## config.mk

```make
export PLATFORM = ihp-sg13g2
export DESIGN_NAME = gpio_led_ctrl
export DESIGN_NICKNAME = d
export VERILOG_FILES = /design/src/rtl/gpio_led_ctrl.sv
export SDC_FILE = /design/constraint.sdc
export NUM_CORES = 1
export LEC_CHECK = 0
export BUFFER_PORTS_ARGS = -buffer_cell sg13g2_buf_4
export CAP_MARGIN = 40
export CORE_MARGIN = 20
export CORE_UTILIZATION = 40
export CTS_CLUSTER_SIZE = 7
export DETAILED_ROUTE_END_ITERATION = 8
export GPL_TIMING_DRIVEN = 0
export HOLD_SLACK_MARGIN = 0.1
export PLACE_DENSITY = 0.56
export SETUP_SLACK_MARGIN = 0.15
export SYNTH_ARGS = -nofsm -noshare
export SYNTH_HDL_FRONTEND = slang
export SYNTH_SLANG_ARGS = --single-unit
```

## constraint.sdc

```tcl
create_clock -name i_clk -period 1.9 [get_ports i_clk]
set_clock_uncertainty 0.2 [all_clocks]
set_input_delay 0.19 -clock i_clk [delete_from_list [all_inputs] [get_ports i_clk]]
set_output_delay 0.19 -clock i_clk [all_outputs]
set_load 0.02 [all_outputs]
```

## src/rtl/gpio_led_ctrl.sv

```systemverilog
// GPIO-mapped LED controller: strobed command decode, PWM RGB drive, blinking
// plain LEDs and debounced switches reported back through the status word.
module gpio_led_ctrl #(
    parameter int NB_GPIOS     = 32,
    parameter int N_RGB        = 4,
    parameter int NB_LEDS      = 4,
    parameter int NB_SWITCHES  = 4,
    parameter int NB_PWM       = 8,
    parameter int DEBOUNCE_CYC = 1000000,
    parameter int NB_BLINK     = 24
) (
    input  logic                   i_clk,
    input  logic                   i_reset,
    input  logic [NB_GPIOS-1:0]    i_gpo,
    output logic [NB_GPIOS-1:0]    o_gpi,
    input  logic [NB_SWITCHES-1:0] i_sw,
    output logic [3*N_RGB-1:0]     o_leds_rgb,
    output logic [NB_LEDS-1:0]     o_leds
);

    localparam int N_CH = 3 * N_RGB;
    localparam int DB_W = $clog2(DEBOUNCE_CYC);
    localparam logic [NB_PWM-1:0] PWM_TOP = {{(NB_PWM-1){1'b1}}, 1'b0};

    localparam logic [2:0] OP_NOP       = 3'd0;
    localparam logic [2:0] OP_SET_DUTY  = 3'd1;
    localparam logic [2:0] OP_SET_LED   = 3'd2;
    localparam logic [2:0] OP_SET_BLINK = 3'd3;
    localparam logic [2:0] OP_CLEAR     = 3'd4;

    function automatic logic cmd_ok(input logic [2:0] op, input logic [3:0] ch);
        case (op)
            OP_NOP, OP_CLEAR:         cmd_ok = 1'b1;
            OP_SET_DUTY:              cmd_ok = (int'(ch) < N_CH);
            OP_SET_LED, OP_SET_BLINK: cmd_ok = (int'(ch) < NB_LEDS);
            default:                  cmd_ok = 1'b0;
        endcase
    endfunction

    logic                   strobe_q;
    logic                   vld_p0;
    logic [2:0]             op_p0;
    logic [3:0]             ch_p0;
    logic [NB_PWM-1:0]      data_p0;
    logic [NB_PWM-1:0]      duty [N_CH];
    logic [NB_LEDS-1:0]     led_val;
    logic [NB_LEDS-1:0]     blink_en;
    logic                   err_q, err_nxt;
    logic [7:0]             cmd_cnt_q, cnt_nxt;
    logic [NB_GPIOS-1:0]    gpi_nxt;
    logic [NB_PWM-1:0]      pwm_cnt;
    logic [NB_BLINK-1:0]    presc;
    logic [NB_SWITCHES-1:0] sw_meta, sw_sync, sw_stable;
    logic [DB_W-1:0]        db_cnt [NB_SWITCHES];
    logic                   unused_gpo;

    assign unused_gpo = ^i_gpo;

    // Stage p0: strobe edge detect; history resets high so a held strobe is ignored
    always_ff @(posedge i_clk) begin
        if (!i_reset) begin
            strobe_q <= 1'b1;
            vld_p0   <= 1'b0;
        end else begin
            strobe_q <= i_gpo[31];
            vld_p0   <= i_gpo[31] & ~strobe_q;
        end
    end

    always_ff @(posedge i_clk) begin
        op_p0   <= i_gpo[30:28];
        ch_p0   <= i_gpo[27:24];
        data_p0 <= i_gpo[NB_PWM-1:0];
    end

    always_comb begin
        err_nxt = err_q;
        cnt_nxt = cmd_cnt_q;
        if (vld_p0) begin
            cnt_nxt = cmd_cnt_q + 8'd1;
            if (op_p0 == OP_CLEAR)
                err_nxt = 1'b0;
            else if (!cmd_ok(op_p0, ch_p0))
                err_nxt = 1'b1;
        end
    end

    // Stage p1: apply command to LED state and status counters
    always_ff @(posedge i_clk) begin
        if (!i_reset) begin
            for (int i = 0; i < N_CH; i++) duty[i] <= '0;
            led_val   <= '0;
            blink_en  <= '0;
            err_q     <= 1'b0;
            cmd_cnt_q <= 8'd0;
        end else begin
            err_q     <= err_nxt;
            cmd_cnt_q <= cnt_nxt;
            if (vld_p0 && cmd_ok(op_p0, ch_p0)) begin
                case (op_p0)
                    OP_SET_DUTY:
                        for (int i = 0; i < N_CH; i++)
                            if (ch_p0 == 4'(i)) duty[i] <= data_p0;
                    OP_SET_LED:
                        for (int i = 0; i < NB_LEDS; i++)
                            if (ch_p0 == 4'(i)) led_val[i] <= data_p0[0];
                    OP_SET_BLINK:
                        for (int i = 0; i < NB_LEDS; i++)
                            if (ch_p0 == 4'(i)) blink_en[i] <= data_p0[0];
                    OP_CLEAR: begin
                        for (int i = 0; i < N_CH; i++) duty[i] <= '0;
                        led_val  <= '0;
                        blink_en <= '0;
                    end
                    default: ;
                endcase
            end
        end
    end

    always_comb begin
        gpi_nxt                    = '0;
        gpi_nxt[31]                = strobe_q;
        gpi_nxt[30]                = err_nxt;
        gpi_nxt[23:16]             = cnt_nxt;
        gpi_nxt[NB_SWITCHES-1:0]   = sw_stable;
    end

    always_ff @(posedge i_clk) begin
        if (!i_reset) o_gpi <= '0;
        else          o_gpi <= gpi_nxt;
    end

    // Output stage: PWM compare and blink gating, both registered
    always_ff @(posedge i_clk) begin
        if (!i_reset) begin
            pwm_cnt    <= '0;
            presc      <= '0;
            o_leds_rgb <= '0;
            o_leds     <= '0;
        end else begin
            pwm_cnt <= (pwm_cnt == PWM_TOP) ? '0 : pwm_cnt + NB_PWM'(1);
            presc   <= presc + NB_BLINK'(1);
            for (int i = 0; i < N_CH; i++)
                o_leds_rgb[i] <= (pwm_cnt < duty[i]);
            o_leds <= led_val & ~(blink_en & ~{NB_LEDS{presc[NB_BLINK-1]}});
        end
    end

    // Switch path: two-flop synchroniser, then per-switch stability counter
    always_ff @(posedge i_clk) begin
        sw_meta <= i_sw;
        sw_sync <= sw_meta;
    end

    always_ff @(posedge i_clk) begin
        if (!i_reset) begin
            sw_stable <= '0;
            for (int i = 0; i < NB_SWITCHES; i++) db_cnt[i] <= '0;
        end else begin
            for (int i = 0; i < NB_SWITCHES; i++) begin
                if (sw_sync[i] == sw_stable[i]) begin
                    db_cnt[i] <= '0;
                end else if (db_cnt[i] == DB_W'(DEBOUNCE_CYC - 1)) begin
                    sw_stable[i] <= sw_sync[i];
                    db_cnt[i]    <= '0;
                end else begin
                    db_cnt[i] <= db_cnt[i] + DB_W'(1);
                end
            end
        end
    end

endmodule
```

==> run summary, run 1 <==
TIMING
-------------------------------------------------------------------------------------------------
Headroom to the max-slew limit                                                              85.6%
Transition time at the pin with the least slew margin                                    0.361 ns
Final-layout worst hold slack                                                           0.0970 ns
Share of the clock period used by the worst path                                            93.5%
Post-route setup slack                                                                   0.124 ns
Final-report max-slew violation count                                                           0
Max-fanout violation count                                                                      0
Setup repair after global routing missed its margin                                           yes
Min Tclk post-route                                                                       1.78 ns
Count of endpoints failing setup in the final report                                            0
Max frequency                                                                             563 MHz
Setup TNS                                                                                    0 ns
Final hold vios                                                                                 0

YOSYS
-------------------------------------------------------------------------------------------------
Number of warnings reported in the yosys synthesis log                                          1
Most frequently used flop master after synthesis                                     sg13g2_dfrbpq_1
Share of the yosys chip area belonging to registers                                         56.0%
Flops & latches, synth                                                                        275
Synthesized area per cell                                                               17.0 um^2
Number of distinct library cell variants in the gate-level netlist after synthesis             33
Post-synthesis instance area                                                          0.0241 mm^2
Synthesized instance count                                                                   1414

WORST SETUP PATH
-------------------------------------------------------------------------------------------------
Worst EP arrival                                                                          1.75 ns
Slowest cell delay on critical path                                                       0.20 ns
Standard cell with the maximum stage delay on the critical path                      sg13g2_dfrbpq_2
Buf/Inv on CP                                                                                   9
Worst Setup Start Kind                                                                   register
Chain of cells forming the critical path                                             and4_1 -> buf_8 -> nand4_1 -> buf_2 -> nor4_2 -> buf_1 -> buf_1 -> buf_1 -> buf_1 -> buf_1 -> buf_1 -> buf_2 -> nand2b_1 -> a21oi_2
Crit path capture type                                                                   register
Type of the setup path with the least slack                                          register to register
Largest delay share family, worst path                                               buffers and inverters
Crit path required time                                                                   1.88 ns
Largest fanout on the critical path                                                             5
Most frequent cell on the critical path                                              sg13g2_buf_1

FINAL LAYOUT
-------------------------------------------------------------------------------------------------
Finished layout cell area                                                             0.0310 mm^2
Antenna diodes                                                                                  0
Area grow syn2layout                                                                        28.9%
Flip-flop and latch area                                                              0.0135 mm^2
Fillers                                                                                      3352
Commonest non-fill, non-tap cells in the layout                                      sg13g2_tiehi (275), sg13g2_dfrbpq_1 (268), sg13g2_nand2_1 (152)
Most common library cell in the layout ignoring fill and taps                        sg13g2_tiehi
Area of the multi-input gates                                                        0.00957 mm^2
Fraction of layout instances using a drive strength above 1                                 11.0%
Final core occ                                                                              52.4%
Total number of nets in the final design                                                     1997

CTS
-------------------------------------------------------------------------------------------------
Clock-pin transition on the worst setup and hold timing paths                             0.02 ns
Clk Latency, worst-skew pair                                                              0.31 ns
Max Buffers Root-to-Sink                                                                        3
CTS H-Tree Depth                                                                                3
Clock root cell                                                                      sg13g2_buf_8
Clock tree from TritonCTS                                                                    done
Number of buffers created by CTS                                                               49
Clock sinks                                                                                   275

RUN
-------------------------------------------------------------------------------------------------
Number of max-cap violations                                                                    0

POWER AND IR DROP
-------------------------------------------------------------------------------------------------
Peak supply drop                                                                          10.6 mV
Total power divided by cell area                                                      437 mW/mm^2
Static leakage power                                                                      1930 nW

FLOORPLANNING
-------------------------------------------------------------------------------------------------
Num tapcells                                                                                    0
Total I/O pin count                                                                            86
Starting density of the core                                                                40.6%
Floorplan die width                                                                        285 um
Area of the core region                                                               0.0592 mm^2
Row count                                                                                      64
Die area                                                                              0.0814 mm^2
Die boundary height                                                                        285 um

RUN STATUS
-------------------------------------------------------------------------------------------------
Run status                                                                           complete, no violations

GLOBAL ROUTE
-------------------------------------------------------------------------------------------------
Maximum number of pins on one net before global-route repair                                    9
Vias in the first global route                                                              11000
Global-route wire length before repair                                                   74100 um
GRT Util Overall                                                                            7.80%
Grt total ovfl                                                                                  0
Antenna violations before repair                                                                0

ROUTE
-------------------------------------------------------------------------------------------------
Vias per cell                                                                                5.39
DRC errors left                                                                                 0
Iteration-0 DRC Markers                                                                       403
Average routed wire per standard cell                                                     24.4 um
Residual antenna-violating net count after detailed routing                                     0
Vias post-DR                                                                                10600
Number of iterations in the first detailed-routing pass                                         4
Detailed-route wire length                                                               47700 um

PLACED DESIGN
-------------------------------------------------------------------------------------------------
Placed inst area                                                                      0.0273 mm^2
Placer congestion estimate                                                                  0.475
Total half-perimeter wirelength after legalization and detailed placement                35200 um
Worst slack after detailed placement                                                    -0.319 ns
Number of buffers added on ports                                                               50

WORST HOLD PATH
-------------------------------------------------------------------------------------------------
Kind of path behind the tightest hold check                                          register to register

[routing by layer]
metal	up-vias	routed length (um)	track usage [%]
Metal3	193	21500	12.9
Metal5	-	117	0
Metal1	5735	-	-
Metal4	9	1230	0.144
Metal2	4625	24900	18.7
[sequential cells by signal, summed over array words and instances, names as in the netlist]
name        count
strobe_q        1
led_val         4
data_p0         8
duty           96
o_leds          4
sw_sync         4
presc          24
o_leds_rgb     12
o_gpi           7
vld_p0          1
blink_en        4
cmd_cnt_q       7
sw_meta         4
db_cnt         80
sw_stable       4
pwm_cnt         8
op_p0           3
ch_p0           4
[per-stage QoR]
stage | power [mW] | instances
5_1_grt | 13.9 | 1958
6_report | 13.6 | 1958
2_1_floorplan | 8.18 | 1705
3_3_place_gp | 8.30 | 1755
4_1_cts | 13.6 | 1938
3_5_place_dp | 8.32 | 1811
[synth_stat cells, types with 18 or more instances]
cell | n | share of area, %
sg13g2_o21ai_1 | 138 | 5.2
sg13g2_nand4_1 | 27 | 1.2
sg13g2_nor2b_1 | 41 | 1.5
sg13g2_nand2b_1 | 45 | 1.7
sg13g2_xor2_1 | 64 | 3.9
sg13g2_nor2_1 | 150 | 4.5
sg13g2_inv_1 | 52 | 1.2
sg13g2_nand2_1 | 165 | 5.0
sg13g2_a21oi_1 | 33 | 1.2
sg13g2_buf_1 | 86 | 2.6
sg13g2_nand3_1 | 90 | 3.4
sg13g2_dfrbpq_1 | 275 | 56
sg13g2_a22oi_1 | 18 | 0.81
sg13g2_nor4_1 | 22 | 1.0
sg13g2_a21o_1 | 18 | 0.95
sg13g2_and2_1 | 39 | 1.5
sg13g2_xnor2_1 | 53 | 3.2
[final timing paths]
check / startpoint / end / slack (ns) / depth (start not counted)
hold reg to reg: sw_stable[3] / o_gpi[3] / 0.1 / 1
hold / removal: sw_stable[3] / o_gpi[3] / 0.1 / 1
setup reg to reg: db_cnt[2][0] / sw_stable[2] / 0.12 / 14
setup / recovery: db_cnt[2][0] / sw_stable[2] / 0.12 / 14
[what timing repair did]
action / in CTS / in global routing
setup buffers: 18 / 18
pin swaps: 7 / 22
setup endpoints to repair: 148 / 143
cloned: 0 / 0
resized for setup: 32 / 69
hold endpoints to repair: 57 / 2
hold buffers: 59 / 2
[cell families (layout without fill, tap and decap cells)]
kind of cell,count (synthesis),after routing,share of synthesized area [%]
simple gates,630,630,22.4
mux,8,8,0.603
buf+inv,159,412,4.71
xor+xnor,117,117,7.06
flops,275,275,56.0
compound gates,223,223,9.17
other cells,2,293,0.0603
[power by group]
part | total (mW) | internal (mW) | switching, mW
logic | 0.422 | 0.152 | 0.269
registers | 7.91 | 7.88 | 0.0309
clock network | 5.23 | 3.47 | 1.76
total | 13.6 | 11.5 | 2.06
[area by class of cell]
type	instances	share of cell area, %
tie cells	293	6.86
inverters	52	0.918
clock buffers	50	6.68
flip-flops and latches	275	43.5
plain buffers	107	2.90
repair buffers	203	8.34
multi-input cells	978	30.8
(Power assumes the default switching activity.)
==> inputs of run 2 (changes only) <==
--- a/config.mk
+++ b/config.mk
@@ -5,6 +5,7 @@
 export SDC_FILE = /design/constraint.sdc
 export NUM_CORES = 1
 export LEC_CHECK = 0
+export ABC_AREA = 1
 export BUFFER_PORTS_ARGS = -buffer_cell sg13g2_buf_4
 export CAP_MARGIN = 40
 export CORE_MARGIN = 20
==> run summary, run 2 <==
RUN STATUS
-------------------------------------------------------------------------------------------------
Run status                                                                           finished, violations left
Failing checks                                                                       setup timing

GLOBAL ROUTE
-------------------------------------------------------------------------------------------------
Grt total ovfl                                                                                  0   unchanged
Antenna violations before repair                                                                0   unchanged
Maximum number of pins on one net before global-route repair                                    9   unchanged
Global-route wire length before repair                                                   72200 um   -2.5%
Vias in the first global route                                                              11500   +4.9%
GRT Util Overall                                                                            7.78%   -0.015 points

YOSYS
-------------------------------------------------------------------------------------------------
Share of the yosys chip area belonging to registers                                         59.3%   +3.3 points
Post-synthesis instance area                                                          0.0227 mm^2   -5.6%
Fraction of the mapped netlist area in simple logic gates                                   23.3%   +0.92 points
Synthesized instance count                                                                   1421   +0.50%
Number of warnings reported in the yosys synthesis log                                          1   unchanged
Most frequently used flop master after synthesis                                     sg13g2_dfrbpq_1
Number of distinct library cell variants in the gate-level netlist after synthesis             27   -18%
Most used standard cells in the synthesized netlist                                  sg13g2_dfrbpq_1 (275), sg13g2_nand2_1 (207), sg13g2_nor2_1 (200), sg13g2_inv_1 (171), sg13g2_o21ai_1 (167)
Synthesized area per cell                                                               16.0 um^2   -6.1%
Compound-cell area share of the yosys netlist                                               11.0%   +1.8 points
Largest family of logic cells by synthesized area                                    simple AND/OR/NAND/NOR gates
Mux contribution to synthesized area                                                           0%   -0.60 points
Most numerous cell in the Yosys netlist                                              sg13g2_dfrbpq_1
Dominant cells by area after synthesis                                               sg13g2_dfrbpq_1 (59%), sg13g2_o21ai_1 (6.7%), sg13g2_nand2_1 (6.6%), sg13g2_nor2_1 (6.4%), sg13g2_nor3_1 (4.8%)
Post-synthesis cell type with the largest combined area                              sg13g2_dfrbpq_1
Flops & latches, synth                                                                        275   unchanged
Area share of xor/xnor cells in the synthesized design                                    0.0639%   -7.0 points
Fraction of post-synthesis cell area in the top cell type by area                           59.3%   +3.3 points

PLACED DESIGN
-------------------------------------------------------------------------------------------------
Number of buffers added on ports                                                               50   unchanged
Placer congestion estimate                                                                  0.482   +1.6%
Total half-perimeter wirelength after legalization and detailed placement                31000 um   -12%
Worst slack after detailed placement                                                    -0.517 ns   -0.198 ns

FINAL LAYOUT
-------------------------------------------------------------------------------------------------
Area of the multi-input gates                                                        0.00860 mm^2   -10%
Fillers                                                                                      2947   -12%
Top register by number of flip-flops                                                         duty
Fraction of layout instances using a drive strength above 1                                 20.2%   +9.3 points
Top flop regs                                                                        duty: 96 flops, db_cnt: 80 flops, presc: 24 flops
Flip-flop and latch area                                                              0.0135 mm^2   about the same
Most common library cell in the layout ignoring fill and taps                        sg13g2_buf_1
Total number of nets in the final design                                                     2309   +16%
Commonest non-fill, non-tap cells in the layout                                      sg13g2_buf_1 (372), sg13g2_tiehi (275), sg13g2_dfrbpq_1 (263)
Antenna diodes                                                                                  0   unchanged
Number of flip-flops under the largest register name                                           96   unchanged
Area grow syn2layout                                                                        44.7%

FLOORPLANNING
-------------------------------------------------------------------------------------------------
Die boundary height                                                                        278 um   -2.5%
Num tapcells                                                                                    0   unchanged
Total I/O pin count                                                                            86   unchanged
Area of the core region                                                               0.0558 mm^2   -5.8%
Row count                                                                                      62   -3.1%
Floorplan die width                                                                        278 um   -2.5%
Starting density of the core                                                                40.7%   +0.063 points
Die area                                                                              0.0774 mm^2   -4.9%

CTS
-------------------------------------------------------------------------------------------------
Number of buffers created by CTS                                                               49   unchanged
Clk Latency, worst-skew pair                                                              0.31 ns   about the same
CTS H-Tree Depth                                                                                3   unchanged
Clock sinks                                                                                   275   unchanged
Clock tree from TritonCTS                                                                    done
Clock-pin transition on the worst setup and hold timing paths                             0.02 ns   about the same
Clock root cell                                                                      sg13g2_buf_8
Max Buffers Root-to-Sink                                                                        3   unchanged

ROUTE
-------------------------------------------------------------------------------------------------
Vias post-DR                                                                                11400   +8.1%
Vias per cell                                                                                5.01   -7.1%
Detailed-route wire length                                                               48400 um   +1.4%
Wire length on Metal3                                                                    17800 um   -17%
Number of iterations in the first detailed-routing pass                                         4   unchanged
DRC errors left                                                                                 0   unchanged
Iteration-0 DRC Markers                                                                       546   +35%
Residual antenna-violating net count after detailed routing                                     0   unchanged
Average routed wire per standard cell                                                     21.3 um   -13%
Routed length on Metal2                                                                  28800 um   +16%
DR WL Metal4                                                                              1780 um   +45%

TIMING
-------------------------------------------------------------------------------------------------
Transition time at the pin with the least slew margin                                    0.301 ns   -0.0598 ns
Final-report max-slew violation count                                                           0   unchanged
Share of the clock period used by the worst path                                             113%   +19 points
Headroom to the max-slew limit                                                              88.0%   +2.4 points
Final hold vios                                                                                 0   unchanged
Setup repair after global routing missed its margin                                           yes
Min Tclk post-route                                                                       2.14 ns   +0.365 ns
Max-fanout violation count                                                                      0   unchanged
Count of endpoints failing setup in the final report                                           40   +40
Post-route setup slack                                                                  -0.240 ns   -0.365 ns
Max frequency                                                                             467 MHz   -17%
Setup TNS                                                                                -4.13 ns   -4.13 ns

WORST SETUP PATH
-------------------------------------------------------------------------------------------------
Chain of cells forming the critical path                                             nand2_2 -> nor2b_2 -> nand2_2 -> nor2b_2 -> buf_1 -> buf_1 -> buf_1 -> buf_1 -> buf_2 -> buf_2 -> buf_2 -> buf_2 -> buf_1 -> buf_1 -> buf_1 -> buf_1 -> buf_1 -> buf_1 -> buf_1 -> buf_1 -> buf_2 -> nor2_2 -> nor3_2
Capture point of the worst reg-to-reg path                                           db_cnt[2][5]
Slowest cell delay on critical path                                                       0.19 ns   about the same
Crit path capture type                                                                   register
Worst Setup Start Kind                                                                   register
Worst EP arrival                                                                          2.11 ns   +0.36 ns
Type of the setup path with the least slack                                          register to register
Flop2flop setup slack                                                                    -0.24 ns   -0.36 ns
Crit path required time                                                                   1.87 ns   about the same
Worst r2r path cells                                                                           23   +9
Most frequent cell on the critical path                                              sg13g2_buf_1
Launching point of the worst reg2reg path                                            db_cnt[2][0]
Largest fanout on the critical path                                                             3   -2
Standard cell with the maximum stage delay on the critical path                      sg13g2_dfrbpq_2

WORST HOLD PATH
-------------------------------------------------------------------------------------------------
Instance count along the most critical hold path                                                2   +1
Kind of path behind the tightest hold check                                          register to register
Worst min-delay path endpoint                                                         duty[0][22]
Origin of the worst min-delay path                                                    duty[0][22]

POWER AND IR DROP
-------------------------------------------------------------------------------------------------
Total power divided by cell area                                                      417 mW/mm^2   -4.7%
Static leakage power                                                                      1640 nW   -15%
Peak supply drop                                                                          15.9 mV   +50%

RUN
-------------------------------------------------------------------------------------------------
Number of max-cap violations                                                                    0   unchanged

[run 2: changes by cell type after synthesis, moves of 34 or more]
cell	delta
sg13g2_inv_1	+119
sg13g2_nor3_1	+112
sg13g2_nand3_1	-72
sg13g2_xor2_1	-64
sg13g2_xnor2_1	-52
sg13g2_nor2_1	+50
sg13g2_nand2_1	+42
sg13g2_a22oi_1	+34
sg13g2_and2_1	-34
[run 2: worst max-delay path by stage]
stage	from	to	slack (ns)
after detailed placement	i_reset	duty[0][22]	-0.52
after floorplan	presc[1]	presc[23]	0.11
final	db_cnt[2][0]	db_cnt[2][5]	-0.24
after global placement	i_reset	duty[1][31]	-0.19
after global routing	db_cnt[2][2]	db_cnt[2][5]	-0.36
after CTS	presc[1]	presc[23]	-0.04
[run 2: metal layers]
metal / vias to the layer above / track usage, % / part of all wire (%)
Metal5: - / 0 / 0
Metal4: 0 / 0.445 / 3.7
Metal3: 231 / 11.1 / 37
Metal2: 4910 / 20.7 / 59
Metal1: 6279 / - / -
[run 2: logic make-up after synthesis]
group                  after synthesis
AND/OR/NAND/NOR                    643
XOR/XNOR                             1
AO/OA/AOI/OAI                      263
other                                2
buffers and inverters              237
flip-flops                         275
[run 2: report_power, final]
group          total [mW]  switching [mW]  internal, mW
combinational       0.440           0.285         0.155
clock                5.31            1.79          3.52
sequential           7.95          0.0347          7.92
[run 2: cell type report]
class	instances	area share (%)
Clock buffer	58	6.48
Timing Repair Buffer	508	15.1
Sequential cell	275	41.1
Inverter	172	3.21
Buffer	65	1.56
Tie cell	293	6.47
Multi-Input combinational cell	907	26.2
[run 2: worst max-delay path, delay by kind of cell, from the launching register on]
family        cells  cell delay [ns]
flops             1             0.19
buf+inv          17             1.23
simple gates      6             0.41
[run 2: stage by stage]
step	hold slack [ns]	area [um^2]	std cells	utilization (%)	power [mW]
after global routing	0.102	32900	2278	58.9	14.1
after detailed placement	-0.0122	25900	1805	46.4	8.36
final	0.0946	32900	2278	58.9	13.7
after global placement	-0.0132	25600	1762	45.8	8.33
after floorplan	-0.0164	24800	1712	-	8.22
after CTS	0.101	31600	2224	56.7	13.7
[run 2: timing repair]
item                       in CTS  in global routing
hold endpoints to repair       47                  0
hold buffers                   50                  0
setup endpoints to repair     147                184
pin swaps                      73                 87
setup buffers                 311                 54
resized for setup             151                197
==> inputs of run 3 (changes only) <==
--- a/config.mk
+++ b/config.mk
@@ -9,12 +9,12 @@
 export BUFFER_PORTS_ARGS = -buffer_cell sg13g2_buf_4
 export CAP_MARGIN = 40
 export CORE_MARGIN = 20
-export CORE_UTILIZATION = 40
+export CORE_UTILIZATION = 59
 export CTS_CLUSTER_SIZE = 7
 export DETAILED_ROUTE_END_ITERATION = 8
 export GPL_TIMING_DRIVEN = 0
 export HOLD_SLACK_MARGIN = 0.1
-export PLACE_DENSITY = 0.56
+export PLACE_DENSITY = 0.91
 export SETUP_SLACK_MARGIN = 0.15
 export SYNTH_ARGS = -nofsm -noshare
 export SYNTH_HDL_FRONTEND = slang
==> run summary, run 3 (synthesized netlist as in run 2, its figures left out) <==
FINAL LAYOUT
----------------------------------------------------------------------------------------
Top register by number of flip-flops                                                duty
Most common library cell in the layout ignoring fill and taps               sg13g2_buf_1
Top flop regs                                                               duty: 96 flops, db_cnt: 80 flops, presc: 24 flops
Fraction of layout instances using a drive strength above 1                        23.1%   +2.9 points
Area grow syn2layout                                                               45.2%
Commonest non-fill, non-tap cells in the layout                             sg13g2_buf_1 (321), sg13g2_tiehi (275), sg13g2_dfrbpq_1 (258)
Fillers                                                                             1012   -66%
Number of flip-flops under the largest register name                                  96   unchanged
Final standard cell count with taps included and fillers excluded                   2252   -1.1%
Total number of nets in the final design                                            2283   -1.1%
Antenna diodes                                                                         0   unchanged

TIMING
----------------------------------------------------------------------------------------
Final-report max-slew violation count                                                  0   unchanged
Headroom to the max-slew limit                                                     86.6%   -1.4 points
Share of the clock period used by the worst path                                    117%   +4.3 points
Max frequency                                                                    450 MHz   -3.6%
Setup repair after global routing missed its margin                                  yes
Transition time at the pin with the least slew margin                           0.335 ns   +0.0341 ns
Max-fanout violation count                                                             0   unchanged
Min Tclk post-route                                                              2.22 ns   +0.0808 ns
Final hold vios                                                                        0   unchanged
Count of endpoints failing setup in the final report                                  67   +68%
Post-route setup slack                                                         -0.321 ns   -0.0808 ns
Setup TNS                                                                       -8.81 ns   -4.69 ns

CTS
----------------------------------------------------------------------------------------
Number of buffers created by CTS                                                      49   unchanged
Clock sinks                                                                          275   unchanged
Clk Latency, worst-skew pair                                                     0.31 ns   about the same
Clock-pin transition on the worst setup and hold timing paths                    0.03 ns   about the same
Clock root cell                                                             sg13g2_buf_8
Max Buffers Root-to-Sink                                                               3   unchanged
Clock tree from TritonCTS                                                           done
CTS H-Tree Depth                                                                       3   unchanged

WORST HOLD PATH
----------------------------------------------------------------------------------------
Instance count along the most critical hold path                                       2   unchanged
Kind of path behind the tightest hold check                                 register to register

GLOBAL ROUTE
----------------------------------------------------------------------------------------
Metal4 Usage GRT                                                                   3.54%   +3.1 points
Antenna violations before repair                                                       0   unchanged
GRT Util Overall                                                                   13.5%   +5.7 points
Metal2 Usage GRT                                                                   38.6%   +18 points
Global-route wire length before repair                                          87100 um   +21%
Metal3 usage                                                                       15.0%   +3.9 points
Maximum number of pins on one net before global-route repair                           9   unchanged
Grt total ovfl                                                                         0   unchanged
Vias in the first global route                                                     12300   +6.8%
Busiest layer in global routing                                                   Metal2

RUN STATUS
----------------------------------------------------------------------------------------
Failing checks                                                              setup timing
Run status                                                                  finished, violations left

POWER AND IR DROP
----------------------------------------------------------------------------------------
Total power divided by cell area                                             424 mW/mm^2   +1.6%
Static leakage power                                                              612 nW   -63%
Peak supply drop                                                                 12.4 mV   -22%
Post-layout power                                                                14.0 mW   +1.9%

PLACED DESIGN
----------------------------------------------------------------------------------------
Total half-perimeter wirelength after legalization and detailed placement       30900 um   -0.60%
Placer congestion estimate                                                         0.478   -0.83%
Inst Count DP                                                                       1805   unchanged
Number of buffers added on ports                                                      50   unchanged

FLOORPLANNING
----------------------------------------------------------------------------------------
Row count                                                                             51   -18%
Die boundary height                                                               236 um   -15%
Total I/O pin count                                                                   86   unchanged
Floorplan die width                                                               236 um   -15%
Starting density of the core                                                       60.2%   +19 points
Die area                                                                     0.0558 mm^2   -28%
Area of the core region                                                      0.0378 mm^2   -32%
Num tapcells                                                                           0   unchanged

WORST SETUP PATH
----------------------------------------------------------------------------------------
Chain of cells forming the critical path                                    nand2_2 -> nor2b_2 -> nand2_2 -> nor2b_2 -> buf_1 -> buf_1 -> buf_1 -> buf_2 -> buf_2 -> buf_2 -> buf_2 -> buf_2 -> buf_2 -> buf_1 -> buf_1 -> buf_1 -> buf_1 -> buf_1 -> buf_1 -> buf_2 -> nor2_2 -> nor3_2
Worst Setup Start Kind                                                          register
CP Capture Point                                                            db_cnt[2][5]
Standard cell with the maximum stage delay on the critical path             sg13g2_dfrbpq_2
Worst r2r path cells                                                                  22   -4.3%
Slowest cell delay on critical path                                              0.19 ns   about the same
Most frequent cell on the critical path                                     sg13g2_buf_1
Type of the setup path with the least slack                                 register to register
Crit path required time                                                          1.86 ns   about the same
Largest fanout on the critical path                                                    3   unchanged
Flop2flop setup slack                                                           -0.32 ns   -0.08 ns
Launching point of the worst reg2reg path                                   db_cnt[2][1]
Capture point of the worst reg-to-reg path                                  db_cnt[2][5]
Worst EP arrival                                                                 2.18 ns   +0.07 ns
Launching element of the worst setup path                                   db_cnt[2][1]
Crit path capture type                                                          register

ROUTE
----------------------------------------------------------------------------------------
Detailed-route wire length                                                      71800 um   +48%
Number of iterations in the first detailed-routing pass                                5   +1
Vias post-DR                                                                       14600   +28%
DRC errors left                                                                        0   unchanged
Average routed wire per standard cell                                            31.9 um   +50%
Iteration-0 DRC Markers                                                             1756   +220%
Residual antenna-violating net count after detailed routing                            0   unchanged
Vias per cell                                                                       6.47   +29%

RUN
----------------------------------------------------------------------------------------
Number of max-cap violations                                                           0   unchanged

[run 3: cell types whose count changed in the layout (fill, tap and decap cells not counted), sizes merged]
cell,before,now
dlygate4sd3,50,44
buf,581,561
[run 3: where the power goes]
part	internal, mW	switching (mW)
clock network	3.52	1.95
registers	7.91	0.0466
logic	0.169	0.362
[run 3: worst min path at each step]
stage | slack, ns | end | start
finish | 0.1 | duty[1][16] | duty[1][16]
global route | 0.11 | duty[1][16] | duty[1][16]
CTS | 0.10 | duty[2][14] | duty[2][14]
detailed placement | -0.02 | sw_sync[3] | sw_meta[3]
global placement | -0.02 | sw_sync[3] | sw_meta[3]
floorplan | -0.02 | sw_sync[0] | sw_meta[0]
[run 3: cell type report]
class                   instances  area (um^2)  area share [%]
repair buffers                482         4930            15.0
inverters                     172         1070            3.25
plain buffers                  65          501            1.52
tie cells                     293         2130            6.45
flip-flops and latches        275        13500            41.0
clock buffers                  58         2130            6.46
multi-input cells             907         8710            26.4
[run 3: repair_timing]
item | CTS | global route
setup buffers | 279 | 66
hold buffers | 44 | 0
endpoints found under the hold margin | 42 | 0
setup endpoints to repair | 143 | 195
cloned | 0 | 0
pin swaps | 67 | 91
resized for setup | 144 | 271
[run 3: metrics by stage]
stage	hold slack [ns]	utilization [%]	setup WS [ns]	cell area, um^2
after CTS	0.100	82.9	-0.0315	31300
after floorplan	-0.0164	-	0.113	24800
final	0.0974	87.3	-0.321	33000
after global placement	-0.0152	67.7	-0.134	25600
after detailed placement	-0.0155	68.6	-0.413	25900
after global routing	0.110	87.3	-0.408	33000
[run 3: metal layers]
layer	up-vias	wire length, um
Metal1	6232	-
Metal2	6712	34500
Metal3	1593	22300
Metal4	35	14900
Metal5	-	105
[run 3: worst max-delay path, delay by kind of cell, from the launching register on]
kind	cells	cell delay, ns
flip-flops	1	0.19
AND/OR/NAND/NOR	6	0.51
buffers and inverters	16	1.17
